<file path="config.mk">
export PLATFORM = asap7
export DESIGN_NAME = mux21_arbiter_flat
export DESIGN_NICKNAME = d
export VERILOG_FILES = /design/src/rtl/mux21_pkg.sv /design/src/rtl/mux21_arbiter_if.sv /design/src/rtl/mux21_rr_arbiter.sv /design/src/rtl/mux21_arbiter.sv /design/src/flat_wrapper.sv
export SDC_FILE = /design/constraint.sdc
export NUM_CORES = 1
export LEC_CHECK = 0
export BUFFER_PORTS_ARGS = -buffer_cell BUFx4_ASAP7_75t_R
export CAP_MARGIN = 20
export CORE_UTILIZATION = 49
export CORNER = TC
export CTS_BUF_LIST = BUFx16f_ASAP7_75t_R
export DETAILED_ROUTE_END_ITERATION = 16
export GPL_TIMING_DRIVEN = 0
export PLACE_DENSITY = 0.75
export SLEW_MARGIN = 5
export SYNTH_ARGS = -nofsm -noshare
export SYNTH_HDL_FRONTEND = slang
export SYNTH_SLANG_ARGS = --single-unit
export TNS_END_PERCENT = 100
</file>
<file path="constraint.sdc">
# times in ps, capacitances in fF
create_clock -name clk -period 290 [get_ports clk]
set_input_delay 43.5 -clock clk [delete_from_list [all_inputs] [get_ports clk]]
set_output_delay 43.5 -clock clk [all_outputs]
set_load 0.5 [all_outputs]
</file>
<file path="src/rtl/mux21_pkg.sv">
// Shared source encodings, widths and the burst-count helper for the 2:1 merge arbiter.
package mux21_pkg;

    typedef enum logic {
        SRC0 = 1'b0,
        SRC1 = 1'b1
    } src_e;

    localparam int BURST_W = 4;
    localparam int CNT_W   = 16;

    // Run length of the current grant, saturating at the burst limit.
    function automatic logic [BURST_W-1:0] burst_next(input logic [BURST_W-1:0] bc,
                                                      input logic [BURST_W-1:0] lim);
        return (bc >= lim) ? lim : bc + 1'b1;
    endfunction

endpackage

</file>
<file path="src/rtl/mux21_arbiter_if.sv">
// Bus bundle between the two source FIFOs, the merge arbiter and the downstream FIFO.
// slave is the arbiter's view; master is the view of whatever drives the FIFOs around it.
interface mux21_arbiter_if #(
    parameter int DATA_SIZE = 10
);
    logic [DATA_SIZE-1:0] in0;
    logic [DATA_SIZE-1:0] in1;
    logic                 fifo0_empty;
    logic                 fifo1_empty;
    logic                 fifo_out_almostfull;
    logic                 pop_0;
    logic                 pop_1;
    logic [DATA_SIZE-1:0] out;
    logic                 push;

    modport slave (
        input  in0, in1, fifo0_empty, fifo1_empty, fifo_out_almostfull,
        output pop_0, pop_1, out, push
    );

    modport master (
        output in0, in1, fifo0_empty, fifo1_empty, fifo_out_almostfull,
        input  pop_0, pop_1, out, push
    );
endinterface

</file>
<file path="src/rtl/mux21_rr_arbiter.sv">
// Burst-limited round-robin grant between the two source FIFOs; pops are combinational
// and the grant/run-length state only advances on cycles that actually pop.
module mux21_rr_arbiter
    import mux21_pkg::*;
#(
    parameter int BURST_MAX = 4
) (
    input  logic clk,
    input  logic reset,
    input  logic fifo0_empty,
    input  logic fifo1_empty,
    input  logic fifo_out_almostfull,
    output logic pop_0,
    output logic pop_1,
    output src_e sel
);

    localparam logic [BURST_W-1:0] BURST_LIM = BURST_W'(BURST_MAX);

    src_e               g;
    src_e               o;
    logic [BURST_W-1:0] bc;
    logic               g_empty;
    logic               o_empty;
    logic               sel_empty;
    logic               pop;

    // Stay on the granted source unless it ran dry or used its burst while the other waits.
    always_comb begin
        o         = (g == SRC0) ? SRC1 : SRC0;
        g_empty   = (g == SRC1) ? fifo1_empty : fifo0_empty;
        o_empty   = (o == SRC1) ? fifo1_empty : fifo0_empty;
        sel       = g;
        if (!o_empty && (g_empty || bc == BURST_LIM)) begin
            sel = o;
        end
        sel_empty = (sel == SRC1) ? fifo1_empty : fifo0_empty;
        pop       = !fifo_out_almostfull && !sel_empty && !reset;
        pop_0     = pop && (sel == SRC0);
        pop_1     = pop && (sel == SRC1);
    end

    always_ff @(posedge clk or posedge reset) begin
        if (reset) begin
            g  <= SRC0;
            bc <= '0;
        end else if (pop) begin
            g  <= sel;
            bc <= (sel == g) ? burst_next(bc, BURST_LIM) : BURST_W'(1);
        end
    end

endmodule

</file>
<file path="src/rtl/mux21_arbiter.sv">
// 2:1 merge: arbitrates two source FIFOs onto one downstream FIFO with a two-stage capture.
// Optional feature macro MUX21_ARBITER_COUNT_EN adds per-source push counters cnt0/cnt1.
module mux21_arbiter
    import mux21_pkg::*;
#(
    parameter int DATA_SIZE = 10,
    parameter int BURST_MAX = 4
) (
    input  logic              clk,
    input  logic              reset,
    mux21_arbiter_if.slave    bus
`ifdef MUX21_ARBITER_COUNT_EN
    ,
    output logic [CNT_W-1:0]  cnt0,
    output logic [CNT_W-1:0]  cnt1
`endif
);

    src_e                 sel;
    src_e                 sel_d;
    logic                 vld_d;
    logic [DATA_SIZE-1:0] capt;

    mux21_rr_arbiter #(
        .BURST_MAX(BURST_MAX)
    ) u_arb (
        .clk                (clk),
        .reset              (reset),
        .fifo0_empty        (bus.fifo0_empty),
        .fifo1_empty        (bus.fifo1_empty),
        .fifo_out_almostfull(bus.fifo_out_almostfull),
        .pop_0              (bus.pop_0),
        .pop_1              (bus.pop_1),
        .sel                (sel)
    );

    always_comb begin
        capt = (sel_d == SRC1) ? bus.in1 : bus.in0;
    end

    // Source data shows up the cycle after the pop, so the push lands two cycles after it.
    always_ff @(posedge clk or posedge reset) begin
        if (reset) begin
            vld_d    <= 1'b0;
            sel_d    <= SRC0;
            bus.out  <= '0;
            bus.push <= 1'b0;
        end else begin
            vld_d    <= bus.pop_0 | bus.pop_1;
            if (bus.pop_0 | bus.pop_1) begin
                sel_d <= sel;
            end
            bus.push <= vld_d;
            if (vld_d) begin
                bus.out <= capt;
            end
        end
    end

`ifdef MUX21_ARBITER_COUNT_EN
    always_ff @(posedge clk or posedge reset) begin
        if (reset) begin
            cnt0 <= '0;
            cnt1 <= '0;
        end else if (vld_d) begin
            if (sel_d == SRC1) begin
                cnt1 <= cnt1 + 1'b1;
            end else begin
                cnt0 <= cnt0 + 1'b1;
            end
        end
    end
`endif

endmodule

</file>
<file path="src/flat_wrapper.sv">
// flat-port wrapper written by rule: the top's interface ports become plain ports
module mux21_arbiter_flat import mux21_pkg::*;
#(
    parameter int DATA_SIZE = 10,
    parameter int BURST_MAX = 4
)
  (clk, reset, bus_in0, bus_in1, bus_fifo0_empty, bus_fifo1_empty, bus_fifo_out_almostfull, bus_pop_0, bus_pop_1, bus_out, bus_push);
  mux21_arbiter_if #(.DATA_SIZE(DATA_SIZE)) bus_i ();
  input  logic clk;
  input  logic reset;
  input wire logic [$bits(bus_i.in0)-1:0] bus_in0;
  input wire logic [$bits(bus_i.in1)-1:0] bus_in1;
  input wire logic [$bits(bus_i.fifo0_empty)-1:0] bus_fifo0_empty;
  input wire logic [$bits(bus_i.fifo1_empty)-1:0] bus_fifo1_empty;
  input wire logic [$bits(bus_i.fifo_out_almostfull)-1:0] bus_fifo_out_almostfull;
  output wire logic [$bits(bus_i.pop_0)-1:0] bus_pop_0;
  output wire logic [$bits(bus_i.pop_1)-1:0] bus_pop_1;
  output wire logic [$bits(bus_i.out)-1:0] bus_out;
  output wire logic [$bits(bus_i.push)-1:0] bus_push;
  assign bus_i.in0 = bus_in0;
  assign bus_i.in1 = bus_in1;
  assign bus_i.fifo0_empty = bus_fifo0_empty;
  assign bus_i.fifo1_empty = bus_fifo1_empty;
  assign bus_i.fifo_out_almostfull = bus_fifo_out_almostfull;
  assign bus_pop_0 = bus_i.pop_0;
  assign bus_pop_1 = bus_i.pop_1;
  assign bus_out = bus_i.out;
  assign bus_push = bus_i.push;
  mux21_arbiter #(.DATA_SIZE(DATA_SIZE), .BURST_MAX(BURST_MAX)) u_core (.clk(clk), .reset(reset), .bus(bus_i));
endmodule
</file>
* Yosys cells after proc, flatten, opt, wreduce, memory -nomap -nowiden
Index checks and enable logic that the tools add are counted.
** Cells by class
- Add/subtract/negate cells :: 1
- Equal/unequal tests :: 2
- $lt $le $gt $ge :: 1
- Bitwise logic cells :: 2
- Muxes and demuxes :: 8
- Reduce and logical (&&, ||, !) cells :: 10
** Operators with widths (number)
- 10-bit two-way mux :: 1
- 4-bit two-way mux :: 2
- 1-bit logical AND :: 5
- 1-bit two-way mux :: 5
- 4-bit by 1-bit adder with 4-bit output, second input constant :: 1
- 4-bit by 3-bit == test with 1-bit output, second input constant :: 1
- 4-bit by 3-bit greater-or-equal comparator with 1-bit output, second input constant :: 1
- 1-bit zero test :: 4
- 1-bit == test :: 1
- 1-bit logical OR :: 1
- 1-bit inverter :: 1
- 1-bit OR :: 1
** Storage, ports and cells
- Logic and storage cells :: 30
- Input port bits :: 25
- Register bits after elaboration :: 18

* Logic depth before layout (Yosys ltp)
Gate-level depths: netlist (run 1).
- Word-level depth :: 10
- Gate-level depth with buffers :: 5
- Gate-level depth less buffers :: 4

* Hierarchy
A second synthesis (run 1) with hierarchy kept.
** Unflattened totals
- Cells, all modules :: 116
- Area total of the unflattened synthesis :: 14.959 sq um
** By module, submodules not included
- mux21_arbiter :: cells an instance 77, times used 1, area an instance 10.016 sq um, seq. area each 4.928 sq um
- mux21_rr_arbiter :: cells an instance 39, times used 1, area an instance 4.943 sq um, seq. area each 1.516 sq um

* Worst setup path after synthesis (run 1)
Ideal clock, no wire load.
- Path kind :: reg2out
- From :: register u_core.u_arb.bc[2]
- To :: output port bus_pop_1
- Data required time :: 246.5 ps
- Cell stages (with the launch flop) :: 5
- Arrival :: 185.3 ps
- Setup slack :: 61.2 ps
- Cells stage by stage :: DFFASRHQNx1 INVx1 AND3x1 XNOR2x2 OA211x2
** On the way
- Word-level cells in the longest chain between the ends :: 9
** Ends and longest elaborated chain
- start: declaration :: line mux21_rr_arbiter.sv:22 : logic [BURST_W-1:0] bc;
- start signal: assignment :: line mux21_rr_arbiter.sv:49 : bc <= (sel == g) ? burst_next(bc, BURST_LIM) : BURST_W'(1);
- 4-bit by 3-bit == test with 1-bit output * :: line mux21_rr_arbiter.sv:34 : if (!o_empty && (g_empty || bc == BURST_LIM)) begin
- 1-bit logical OR * :: line mux21_rr_arbiter.sv:34
- 1-bit logical AND * :: line mux21_rr_arbiter.sv:34
- 1-bit two-way mux * :: line mux21_rr_arbiter.sv:34
- 1-bit two-way mux :: line mux21_rr_arbiter.sv:37 : sel_empty = (sel == SRC1) ? fifo1_empty : fifo0_empty;
- 1-bit zero test :: line mux21_rr_arbiter.sv:38 : pop = !fifo_out_almostfull && !sel_empty && !reset;
- 1-bit logical AND (2 in a row) :: line mux21_rr_arbiter.sv:38
- 1-bit logical AND * :: line mux21_rr_arbiter.sv:40 : pop_1 = pop && (sel == SRC1);
- end: declaration :: line flat_wrapper.sv:17 : output wire logic [$bits(bus_i.pop_1)-1:0] bus_pop_1;
Mark *: on every way between the ends. The rest lies on a longest branch, timed or not.

* Final worst setup path (run 1)
Ends and elaborated chain as after synthesis.

==> impl_results.md, run 1 <==
* Outcome: completed
* Launch point of the worst reg-to-reg path: u_core.u_arb.g$_DFFE_PP0P_
* CTS clk-pin slew, worst paths at 9 ps
* Via count of the first global-routing pass at 1081
* Post-placement setup slack at 27.73 ps
* Net switching power at 84.01 uW
* Critical path capture point type: primary output
* Initial Util at 0.5038
* Final hold viol count at 0
* Final cycle utilization of the critical path at 0.9813
* Root Buffer Master: BUFx16f_ASAP7_75t_R
* Origin of the worst min-delay path: reset
* Routed Antenna Nets at 0
* Post-synth design cell area at 13.40 um^2
* Count of nets after finishing at 186
* Sinks on the clock net at 16
* Worst-path cell with the longest stage delay: DFFASRHQNx1_ASAP7_75t_R
* M3 WL at 128 um
* Overall Power at 309.7 uW
* Wire length on M4 at 27 um
* Routed via count at 1045
* Count of cell types in the netlist at 21
* Maximum single-stage delay on the critical path at 61 ps
* Total I/O pin count at 38
* Number of cells produced by synthesis at 103
* Slew @ Worst Pin at 136.5 ps
* End of the worst hold path: u_core.vld_d$_DFF_PP0_
* Leak pwr at 16.00 nW
* Pint at 225.7 uW
* Total Negative Setup Slacks at 0 ps
* Power density over cell area at 15430 mW/mm^2
* Switching share of power at 0.2713
* DR pass1 iterations at 2
* CTS tree: built
* Vertical die dimension at 7.229 um
* Min Clock Period, post-route at 284.6 ps
* Maximum number of pins on one net before global-route repair at 17
* Worst path cell trace: INVx1, AND3x2, XNOR2x2, OA211x2, BUFx4
* Type of the worst setup path: reg -> out
* Clock skew at 1.188 ps
* RSZ-0062 raised after global routing: false
* Remaining global-route overflow at 0
* Data arrival, critical path at 241 ps
* Insertion delay of the later-clocked pin in the worst-skew pair at 35 ps
* Maxcap violations at 0
* Maximum ir drop on the vdd rail at 8.726 mV
* Number of clock buffers inserted by TritonCTS at 3
* Startpoint Class: register
* Register-to-Register Setup Slack at 93 ps
* Mean Syn Cell Area at 0.1301 um^2
* Rel. slew slack at 0.5735
* Number of synthesized register bits at 16
* Reg power frac at 0.287
* Sum of routed wire segments on M2 at 99 um
* First-pass GRT wire length at 449 um
* Fraction of layout cells with a size suffix above 1 at 0.5000
* Worst hold path type: in -> reg
* Global-route total usage across every layer at 0.06944
* IO buf count at 37
* Maximum achievable frequency at 3514 MHz
* Detailed-route wire length at 272 um
* Number of H-tree levels at 1
* YS warnings at 1
* Depth of the most critical reg-to-reg path at 4
* Required time at the worst-slack endpoint at 247 ps
* Part of the power in combinational logic at 0.391
* Final weighted congestion in routability-driven placement at 0.4846
* Area of the core region at 26.59 um^2
* R2R Path End: u_core.u_arb.g$_DFFE_PP0P_
* Hold depth at 3
* Drt first-iter violations at 20
* Number of antenna diodes at 0
* Area added between synthesis and finish at 49.84%
* Final setup violation count at 0
* Worst Slack Setup Final at 5.420 ps
* Die X-Extent at 7.229 um
* DR vias/cell at 5.278
* Number of max-slew violations in the final report at 0
* Floorplan die area at 52.26 um^2
* # rows at 19
* Share of the yosys chip area belonging to registers at 0.4527
* Number of design rule violations left after detail routing at 0
* Worst-path maximum fanout at 3
* Maximum root-to-sink buffer count at 2
* Per-cell routed wire length at 1.374 um
* Part of the total power dissipated in the clock network at 0.321
* DP HPWL at 216.2 um
-- worst max-delay path, delay by kind of cell (launching register included) --
family,cells,cell delay [ps]
xor gates and xnor gates,1,40
DFF,1,61
buffers and inverters,2,40
AOI/OAI and AO/OA,1,32
and+or+nand+nor,1,32
-- power by group through the flow --
stage	clock, mW	sequential [mW]	combinational (mW)
after global placement	0	0.0903	0.116
after floorplan	0	0.0892	0.0814
final	0.0995	0.0889	0.121
after global routing	0.103	0.0901	0.127
after CTS	0.101	0.0890	0.121
after detailed placement	0	0.0909	0.117
-- worst max-delay path by stage --
stage,start,end,cells after the start
floorplan,u_core.u_arb.bc[2]$_DFFE_PP0P_,bus_pop_1,4
global placement,u_core.u_arb.bc[2]$_DFFE_PP0P_,bus_pop_1,5
detailed placement,u_core.u_arb.bc[2]$_DFFE_PP0P_,bus_pop_1,5
finish,u_core.u_arb.bc[2]$_DFFE_PP0P_,bus_pop_1,5
global route,u_core.u_arb.bc[2]$_DFFE_PP0P_,bus_pop_1,5
CTS,u_core.u_arb.bc[2]$_DFFE_PP0P_,bus_pop_1,5
-- placed cells by master, fill, tap and decap left out --
cell,count
AND2x2_ASAP7_75t_R,21
AND3x2_ASAP7_75t_R,1
AND4x2_ASAP7_75t_R,1
AO21x1_ASAP7_75t_R,21
AOI211x1_ASAP7_75t_R,1
AOI21x1_ASAP7_75t_R,3
BUFx16f_ASAP7_75t_R,3
BUFx2_ASAP7_75t_R,3
BUFx3_ASAP7_75t_R,2
BUFx4_ASAP7_75t_R,37
BUFx6f_ASAP7_75t_R,1
DFFASRHQNx1_ASAP7_75t_R,16
INVx1_ASAP7_75t_R,18
INVx2_ASAP7_75t_R,1
NAND2x1_ASAP7_75t_R,3
OA211x2_ASAP7_75t_R,2
OA21x2_ASAP7_75t_R,3
OA22x2_ASAP7_75t_R,1
OAI22x1_ASAP7_75t_R,1
OR2x2_ASAP7_75t_R,1
OR2x4_ASAP7_75t_R,1
OR3x1_ASAP7_75t_R,1
OR4x2_ASAP7_75t_R,1
TIEHIx1_ASAP7_75t_R,16
XNOR2x2_ASAP7_75t_R,1
-- synth_stat cells (all sizes together) --
master      n  area (um^2)
AND2       21        1.837
AND3        1      0.08748
AND4        1       0.1166
AO21       21        1.837
AOI21       3       0.3499
AOI211      1       0.1750
BUF         5       0.4374
DFFASRHQN  16        6.065
INV        18       0.7873
NAND2       3       0.2624
OA21        3       0.3062
OA211       2       0.2333
OA22        1       0.1458
OAI22       1       0.1458
OR2         2       0.2041
OR3         1      0.08748
OR4         1       0.1166
TIEHI       1      0.04374
XNOR2       1       0.1604
-- metrics by stage --
step                instance area [um^2]  instances  hold WS (ps)  utilization
global route                       20.08        198         48.77       0.7549
detailed placement                 18.94        193         69.62       0.7122
floorplan                          14.06        118         54.83            -
global placement                   18.94        193         68.76       0.7122
CTS                                20.05        198         47.76       0.7538
finish                             20.08        198         48.49       0.7549
-- area by class of cell --
type,instances,area [um^2]
multi-input combinational,63,6.080
clock inverter,1,0.05832
buffer,5,0.4520
clock buffer,3,0.9623
inverter,18,0.7873
sequential,16,6.065
tie,16,0.6998
fill,149,6.517
tap,38,1.108
timing repair buffer,38,3.864
-- metal layers --
| metal | track usage | part of all wire | up-vias |
|---|---|---|---|
| M7 | 0 | 0 | - |
| M6 | 0 | 0 | 0 |
| M5 | 0.03654 | 0.063 | 0 |
| M4 | 0.04062 | 0.099 | 22 |
| M3 | 0.1310 | 0.47 | 55 |
| M2 | 0.1372 | 0.36 | 543 |
| M1 | - | - | 425 |
-- cells by family after synthesis --
logic type,synth area share
AOI/OAI and AO/OA,0.2383
and+or+nand+nor,0.2024
buffers and inverters,0.09140
DFF,0.4527
xor gates and xnor gates,0.01197
other,0.003264
-- flip-flops by register name, indices dropped and copies added, names as in the netlist --
name,count
u_core.bus.out,10
u_core.bus.push,1
u_core.u_arb.bc,3
u_core.u_arb.g,1
u_core.vld_d,1
-- what timing repair did --
item,4_1_cts,5_1_grt
hold buffers,0,0
gates cloned,0,0
gates resized for setup,0,2
setup endpoints to repair,1,1
setup buffers,1,0
Power figures use the tool's default switching activity.
==> run 2, diff against run 1 <==
--- a/config.mk
+++ b/config.mk
@@ -7,12 +7,14 @@
 export LEC_CHECK = 0
 export BUFFER_PORTS_ARGS = -buffer_cell BUFx4_ASAP7_75t_R
 export CAP_MARGIN = 20
+export CORE_MARGIN = 0.5
 export CORE_UTILIZATION = 49
 export CORNER = TC
 export CTS_BUF_LIST = BUFx16f_ASAP7_75t_R
 export DETAILED_ROUTE_END_ITERATION = 16
 export GPL_TIMING_DRIVEN = 0
 export PLACE_DENSITY = 0.75
+export SKIP_CTS_REPAIR_TIMING = 1
 export SLEW_MARGIN = 5
 export SYNTH_ARGS = -nofsm -noshare
 export SYNTH_HDL_FRONTEND = slang
==> impl_results.md, run 2 (synthesized netlist as in run 1, its figures left out) <==
* Slew @ Worst Pin at 136.4 ps (-0.09004 ps)
* Routed Antenna Nets at 0 (unchanged)
* Largest registers: u_core.bus.out (10), u_core.u_arb.bc (3)
* Launch point of the worst reg-to-reg path: u_core.u_arb.g$_DFFE_PP0P_
* Count of nets after finishing at 186 (unchanged)
* Detailed-route wire length at 258 um (-5.1%)
* IO buf count at 37 (unchanged)
* Register-to-Register Setup Slack at 98 ps (+5 ps)
* Post-placement setup slack at 29.18 ps (+1.455 ps)
* Number of antenna diodes at 0 (unchanged)
* Maximum achievable frequency at 3494 MHz (-0.58%)
* Max FFs per register at 10 (unchanged)
* Power density over cell area at 15380 mW/mm^2 (-0.26%)
* Number of H-tree levels at 1 (unchanged)
* Cells after DPL at 193 (unchanged)
* Leading cell type in the layout, fill and taps excluded: BUFx4_ASAP7_75t_R
* RSZ-0062 raised after global routing: true
* Worst-path cell with the longest stage delay: DFFASRHQNx1_ASAP7_75t_R
* CTS clk-pin slew, worst paths at 9 ps (about the same)
* Worst-path maximum fanout at 3 (unchanged)
* Startpoint Class: register
* Fraction of layout cells with a size suffix above 1 at 0.5000 (unchanged)
* Data arrival, critical path at 243 ps (+2 ps)
* DR vias/cell at 5.354 (+1.4%)
* Final setup violation count at 0 (unchanged)
* DP HPWL at 198.9 um (-8.0%)
* Maximum number of pins on one net before global-route repair at 17 (unchanged)
* Maximum root-to-sink buffer count at 2 (unchanged)
* Number of max-slew violations in the final report at 0 (unchanged)
* End of the worst hold path: u_core.vld_d$_DFF_PP0_
* Outcome: completed
* Remaining global-route overflow at 0 (unchanged)
* Register containing the most flip-flops in the final layout: u_core.bus.out
* Global-route total usage across every layer at 0.09430 (+0.02486)
* Highest-count cells in the layout ignoring fill and taps: 36 x BUFx4_ASAP7_75t_R, 21 x AND2x2_ASAP7_75t_R, 21 x AO21x1_ASAP7_75t_R, 18 x INVx1_ASAP7_75t_R
* Number of clock buffers inserted by TritonCTS at 3 (unchanged)
* Vertical die dimension at 6.229 um (-14%)
* Area occupied by registers at 6.065 um^2 (unchanged)
* Min Clock Period, post-route at 286.2 ps (+1.655 ps)
* Maximum single-stage delay on the critical path at 67 ps (+6 ps)
* Via count of the first global-routing pass at 1089 (+0.74%)
* Initial Util at 0.5038 (unchanged)
* Maximum ir drop on the vdd rail at 8.322 mV (-4.6%)
* Die X-Extent at 6.229 um (-14%)
* Final non-filler cell total at 198 (unchanged)
* Worst Slack Setup Final at 3.764 ps (-1.655 ps)
* Root Buffer Master: BUFx16f_ASAP7_75t_R
* Critical path capture point type: primary output
* Floorplan die area at 38.80 um^2 (-26%)
* Leak pwr at 16.11 nW (+0.69%)
* Sinks on the clock net at 16 (unchanged)
* Total I/O pin count at 38 (unchanged)
* Final weighted congestion in routability-driven placement at 0.5029 (+3.8%)
* Required time at the worst-slack endpoint at 247 ps (about the same)
* DR pass1 iterations at 2 (unchanged)
* Final hold viol count at 0 (unchanged)
* Per-cell routed wire length at 1.303 um (-5.1%)
* Number of design rule violations left after detail routing at 0 (unchanged)
* Area added between synthesis and finish at 50.05%
* Insertion delay of the later-clocked pin in the worst-skew pair at 36 ps (about the same)
* First-pass GRT wire length at 434 um (-3.3%)
* Worst hold path type: in -> reg
* Area of the core region at 26.59 um^2 (unchanged)
* Clock skew at 1.408 ps (+0.2206 ps)
* Routed via count at 1060 (+1.4%)
* Worst path cell trace: INVx1, AND3x2, XNOR2x2, OA211x2, BUFx6f
* Final cycle utilization of the critical path at 0.9870 (+0.005708)
* # rows at 19 (unchanged)
* Rel. slew slack at 0.5738 (about the same)
* Hold depth at 3 (unchanged)
* Depth of the most critical reg-to-reg path at 4 (unchanged)
* CTS tree: built
* R2R Path End: u_core.u_arb.g$_DFFE_PP0P_
* Drt first-iter violations at 15 (-25%)
* Type of the worst setup path: reg -> out
* Filler Cells Inserted at 164 (+10%)
* Area of combinational cells with multiple inputs at 6.080 um^2 (unchanged)
* Maxcap violations at 0 (unchanged)
* Origin of the worst min-delay path: bus_fifo_out_almostfull
## run 2: through the flow
| step | instance area (um^2) | TNS (ps) | util | power [mW] | hold WS, ps |
|---|---|---|---|---|---|
| 3_5_place_dp | 18.94 | 0 | 0.7122 | 0.2080 | 69.89 |
| 5_1_grt | 20.11 | -1.526 | 0.7560 | 0.3197 | 48.11 |
| 4_1_cts | 19.96 | -11.93 | 0.7505 | 0.3087 | 47.55 |
| 6_report | 20.11 | 0 | 0.7560 | 0.3093 | 47.11 |
| 3_3_place_gp | 18.94 | 0 | 0.7122 | 0.2063 | 68.47 |
| 2_1_floorplan | 14.06 | 0 | - | 0.1706 | 54.83 |
## run 2: critical path, delay by kind of cell, from the launching register on
kind | cells | cell delay [ps]
AOI/OAI and AO/OA | 1 | 34
xor gates and xnor gates | 1 | 40
buffers and inverters | 2 | 32
DFF | 1 | 67
and+or+nand+nor | 1 | 33
## run 2: final cells by class
cell class                 count  share of cell area
inverter                      18             0.03916
sequential                    16              0.3017
timing repair buffer          38              0.1943
tap                           38             0.05511
tie                           16             0.03481
clock inverter                 1            0.002901
clock buffer                   3             0.04786
buffer                         5             0.02175
multi-input combinational     63              0.3024
## run 2: worst max path at each step
stage / start / endpoint / depth (start not counted)
4_1_cts: u_core.u_arb.bc[2]$_DFFE_PP0P_ / bus_pop_1 / 5
5_1_grt: u_core.u_arb.bc[2]$_DFFE_PP0P_ / bus_pop_1 / 5
2_1_floorplan: u_core.u_arb.bc[2]$_DFFE_PP0P_ / bus_pop_1 / 4
6_report: u_core.u_arb.bc[2]$_DFFE_PP0P_ / bus_pop_1 / 5
3_3_place_gp: u_core.u_arb.bc[2]$_DFFE_PP0P_ / bus_pop_1 / 5
3_5_place_dp: u_core.u_arb.bc[2]$_DFFE_PP0P_ / bus_pop_1 / 5
## run 2: where the power goes
part / switching [mW] / internal [mW]
Combinational: 0.0474 / 0.0733
Clock: 0.0271 / 0.0724
Sequential: 0.00955 / 0.0796
## run 2: metal layers
metal  global-route usage  vias to the layer above  routed length (um)
M1                      -                      425                   -
M2                 0.1897                      554                  91
M3                 0.1972                       59                 129
M4                0.03368                       22                  26
M5                0.04296                        0                  11
M6                      0                        0                   0
M7                      0                        -                   0
==> run 3, diff against run 2 <==
--- a/config.mk
+++ b/config.mk
@@ -8,12 +8,12 @@
 export BUFFER_PORTS_ARGS = -buffer_cell BUFx4_ASAP7_75t_R
 export CAP_MARGIN = 20
 export CORE_MARGIN = 0.5
-export CORE_UTILIZATION = 49
+export CORE_UTILIZATION = 45
 export CORNER = TC
 export CTS_BUF_LIST = BUFx16f_ASAP7_75t_R
 export DETAILED_ROUTE_END_ITERATION = 16
 export GPL_TIMING_DRIVEN = 0
-export PLACE_DENSITY = 0.75
+export PLACE_DENSITY = 0.73
 export SKIP_CTS_REPAIR_TIMING = 1
 export SLEW_MARGIN = 5
 export SYNTH_ARGS = -nofsm -noshare
==> constraint.sdc (replaced) <==
# times in ps, capacitances in fF
create_clock -name clk -period 260 [get_ports clk]
set_input_delay 39 -clock clk [delete_from_list [all_inputs] [get_ports clk]]
set_output_delay 39 -clock clk [all_outputs]
set_load 0.5 [all_outputs]
==> impl_results.md, run 3 (synthesized netlist as in run 1, its figures left out) <==
* Filler Cells Inserted at 151 (-7.9%)
* End of the worst hold path: u_core.vld_d$_DFF_PP0_
* # rows at 20 (+1)
* Maximum achievable frequency at 3557 MHz
* Required time at the worst-slack endpoint at 221 ps (-25 ps)
* CTS tree: built
* Largest registers: u_core.bus.out (10), u_core.u_arb.bc (3)
* Min Clock Period, post-route at 281.1 ps
* Number of max-slew violations in the final report at 0 (unchanged)
* Overall Power at 345.5 uW (+12%)
* Final Cell Area at 20.18 um^2 (+0.36%)
* Leading cell type in the layout, fill and taps excluded: BUFx4_ASAP7_75t_R
* Area added between synthesis and finish at 50.60%
* Final setup violation count at 2 (+2)
* Via count of the first global-routing pass at 1059 (-2.8%)
* Detailed-route wire length at 251 um (-2.7%)
* Per-cell routed wire length at 1.255 um (-3.7%)
* Clock skew at 1.748 ps (+0.3395 ps)
* Part of the total power dissipated in the clock network at 0.323 (about the same)
* Register containing the most flip-flops in the final layout: u_core.bus.out
* Global-route total usage across every layer at 0.08029 (-0.01401)
* Depth of the most critical reg-to-reg path at 4 (unchanged)
* Insertion delay of the later-clocked pin in the worst-skew pair at 36 ps (about the same)
* DR pass1 iterations at 2 (unchanged)
* Critical path capture point type: primary output
* First-pass GRT wire length at 433 um (-0.23%)
* Number of H-tree levels at 1 (unchanged)
* R2R Path End: u_core.u_arb.g$_DFFE_PP0P_
* Highest-count cells in the layout ignoring fill and taps: 35 x BUFx4_ASAP7_75t_R, 21 x AND2x2_ASAP7_75t_R, 21 x AO21x1_ASAP7_75t_R, 18 x INVx1_ASAP7_75t_R
* Worst-path maximum fanout at 3 (unchanged)
* Area occupied by registers at 6.065 um^2 (unchanged)
* Fraction of layout cells with a size suffix above 1 at 0.5000 (unchanged)
* Placed cell area at 19.00 um^2 (+0.31%)
* Maxcap violations at 0 (unchanged)
* Count of nets after finishing at 186 (unchanged)
* Pint at 251.2 uW (+12%)
* Core Util, Final at 0.6920 (-0.06403)
* Rel. slew slack at 0.5790 (+0.005208)
* DR vias/cell at 5.180 (-3.2%)
* Floorplan die area at 41.68 um^2 (+7.4%)
* Drt first-iter violations at 1 (-14)
* Maximum root-to-sink buffer count at 2 (unchanged)
* Slew @ Worst Pin at 134.7 ps (-1.667 ps)
* Maximum ir drop on the vdd rail at 9.945 mV (+20%)
* RSZ-0062 raised after global routing: true
* Net switching power at 94.24 uW (+12%)
* Type of the worst setup path: reg -> out
* Register-to-Register Setup Slack at 66 ps (-32 ps)
* Startpoint Class: register
* Total I/O pin count at 38 (unchanged)
* Data arrival, critical path at 242 ps (about the same)
* Vertical die dimension at 6.456 um (+3.6%)
* Initial Util at 0.4595 (-0.04434)
* Routed Antenna Nets at 0 (unchanged)
* Number of design rule violations left after detail routing at 0 (unchanged)
* Area of the core region at 29.16 um^2 (+9.6%)
* M3 WL at 129 um (unchanged)
* Origin of the worst min-delay path: bus_fifo_out_almostfull
* DP HPWL at 191.8 um (-3.6%)
* Final hold viol count at 0 (unchanged)
* Number of clock buffers inserted by TritonCTS at 3 (unchanged)
* Worst Slack Setup Final at -21.15 ps (-24.91 ps)
* Power density over cell area at 17120 mW/mm^2 (+11%)
* Maximum number of pins on one net before global-route repair at 17 (unchanged)
* CTS clk-pin slew, worst paths at 10 ps (about the same)
* Max FFs per register at 10 (unchanged)
* Area of combinational cells with multiple inputs at 6.080 um^2 (unchanged)
* Number of antenna diodes at 0 (unchanged)
* Die X-Extent at 6.456 um (+3.6%)
* Routed via count at 1036 (-2.3%)
* Worst hold path type: in -> reg
* Reg power frac at 0.287 (about the same)
* Violated checks: negative setup slack
* Final weighted congestion in routability-driven placement at 0.4911 (-2.3%)
* Wire length on M4 at 19 um (-27%)
* Sinks on the clock net at 16 (unchanged)
* Leak pwr at 16.14 nW (+0.19%)
* Final cycle utilization of the critical path at 1.081
* Final hold slack at 42.94 ps (-4.170 ps)
* Hold depth at 3 (unchanged)
* Switching share of power at 0.2728 (+0.001011)
* Root Buffer Master: BUFx16f_ASAP7_75t_R
* Outcome: complete, but fails checks
* IO buf count at 37 (unchanged)
* Remaining global-route overflow at 0 (unchanged)
* Launch point of the worst reg-to-reg path: u_core.u_arb.g$_DFFE_PP0P_
* Sum of routed wire segments on M2 at 92 um (+1.1%)
* Part of the power in combinational logic at 0.390 (about the same)
-- run 3: worst max path at each step --
stage | from | slack, ps | cells after the start | to
2_1_floorplan | u_core.u_arb.bc[2]$_DFFE_PP0P_ | 36 | 4 | bus_pop_1
3_3_place_gp | u_core.u_arb.bc[2]$_DFFE_PP0P_ | 4 | 5 | bus_pop_1
3_5_place_dp | u_core.u_arb.bc[2]$_DFFE_PP0P_ | 2 | 5 | bus_pop_1
4_1_cts | u_core.u_arb.bc[2]$_DFFE_PP0P_ | -37 | 5 | bus_pop_1
5_1_grt | u_core.u_arb.bc[2]$_DFFE_PP0P_ | -27 | 5 | bus_pop_1
6_report | u_core.u_arb.bc[2]$_DFFE_PP0P_ | -21 | 5 | bus_pop_1
-- run 3: layout make-up --
type	count	share of cell area
well taps	40	0.05780
flip-flops and latches	16	0.3006
tie cells	16	0.03468
repair buffers	38	0.1944
clock buffers	3	0.04769
clock inverters	1	0.002890
multi-input cells	63	0.3013
inverters	18	0.03902
plain buffers	5	0.02168
-- run 3: per-layer routing --
metal,vias up,part of all wire,global-route usage
M1,425,-,-
M2,539,0.37,0.1647
M3,50,0.51,0.1729
M4,22,0.076,0.03009
M5,0,0.040,0.02575
M6,0,0,0
M7,-,0,0
-- run 3: through the flow --
stage          TNS (ps)  std cells  setup slack, ps
6_report         -23.69        200           -21.15
5_1_grt          -34.75        200           -26.81
4_1_cts          -53.10        199           -37.12
3_5_place_dp          0        195            2.324
3_3_place_gp          0        195            3.953
2_1_floorplan         0        118            35.68
-- run 3: worst max-delay path: stages, from the launching register on --
cell                     delay, ps
DFFASRHQNx1_ASAP7_75t_R         66
INVx1_ASAP7_75t_R               15
AND3x2_ASAP7_75t_R              33
XNOR2x2_ASAP7_75t_R             41
OA211x2_ASAP7_75t_R             34
BUFx6f_ASAP7_75t_R              18
-- run 3: power by group through the flow --
stage               registers [mW]  logic, mW  clock network, mW
floorplan                   0.0995     0.0908                  0
global placement             0.100      0.130                  0
detailed placement           0.101      0.131                  0
CTS                         0.0999      0.132              0.112
global route                 0.100      0.142              0.115
finish                      0.0991      0.135              0.112
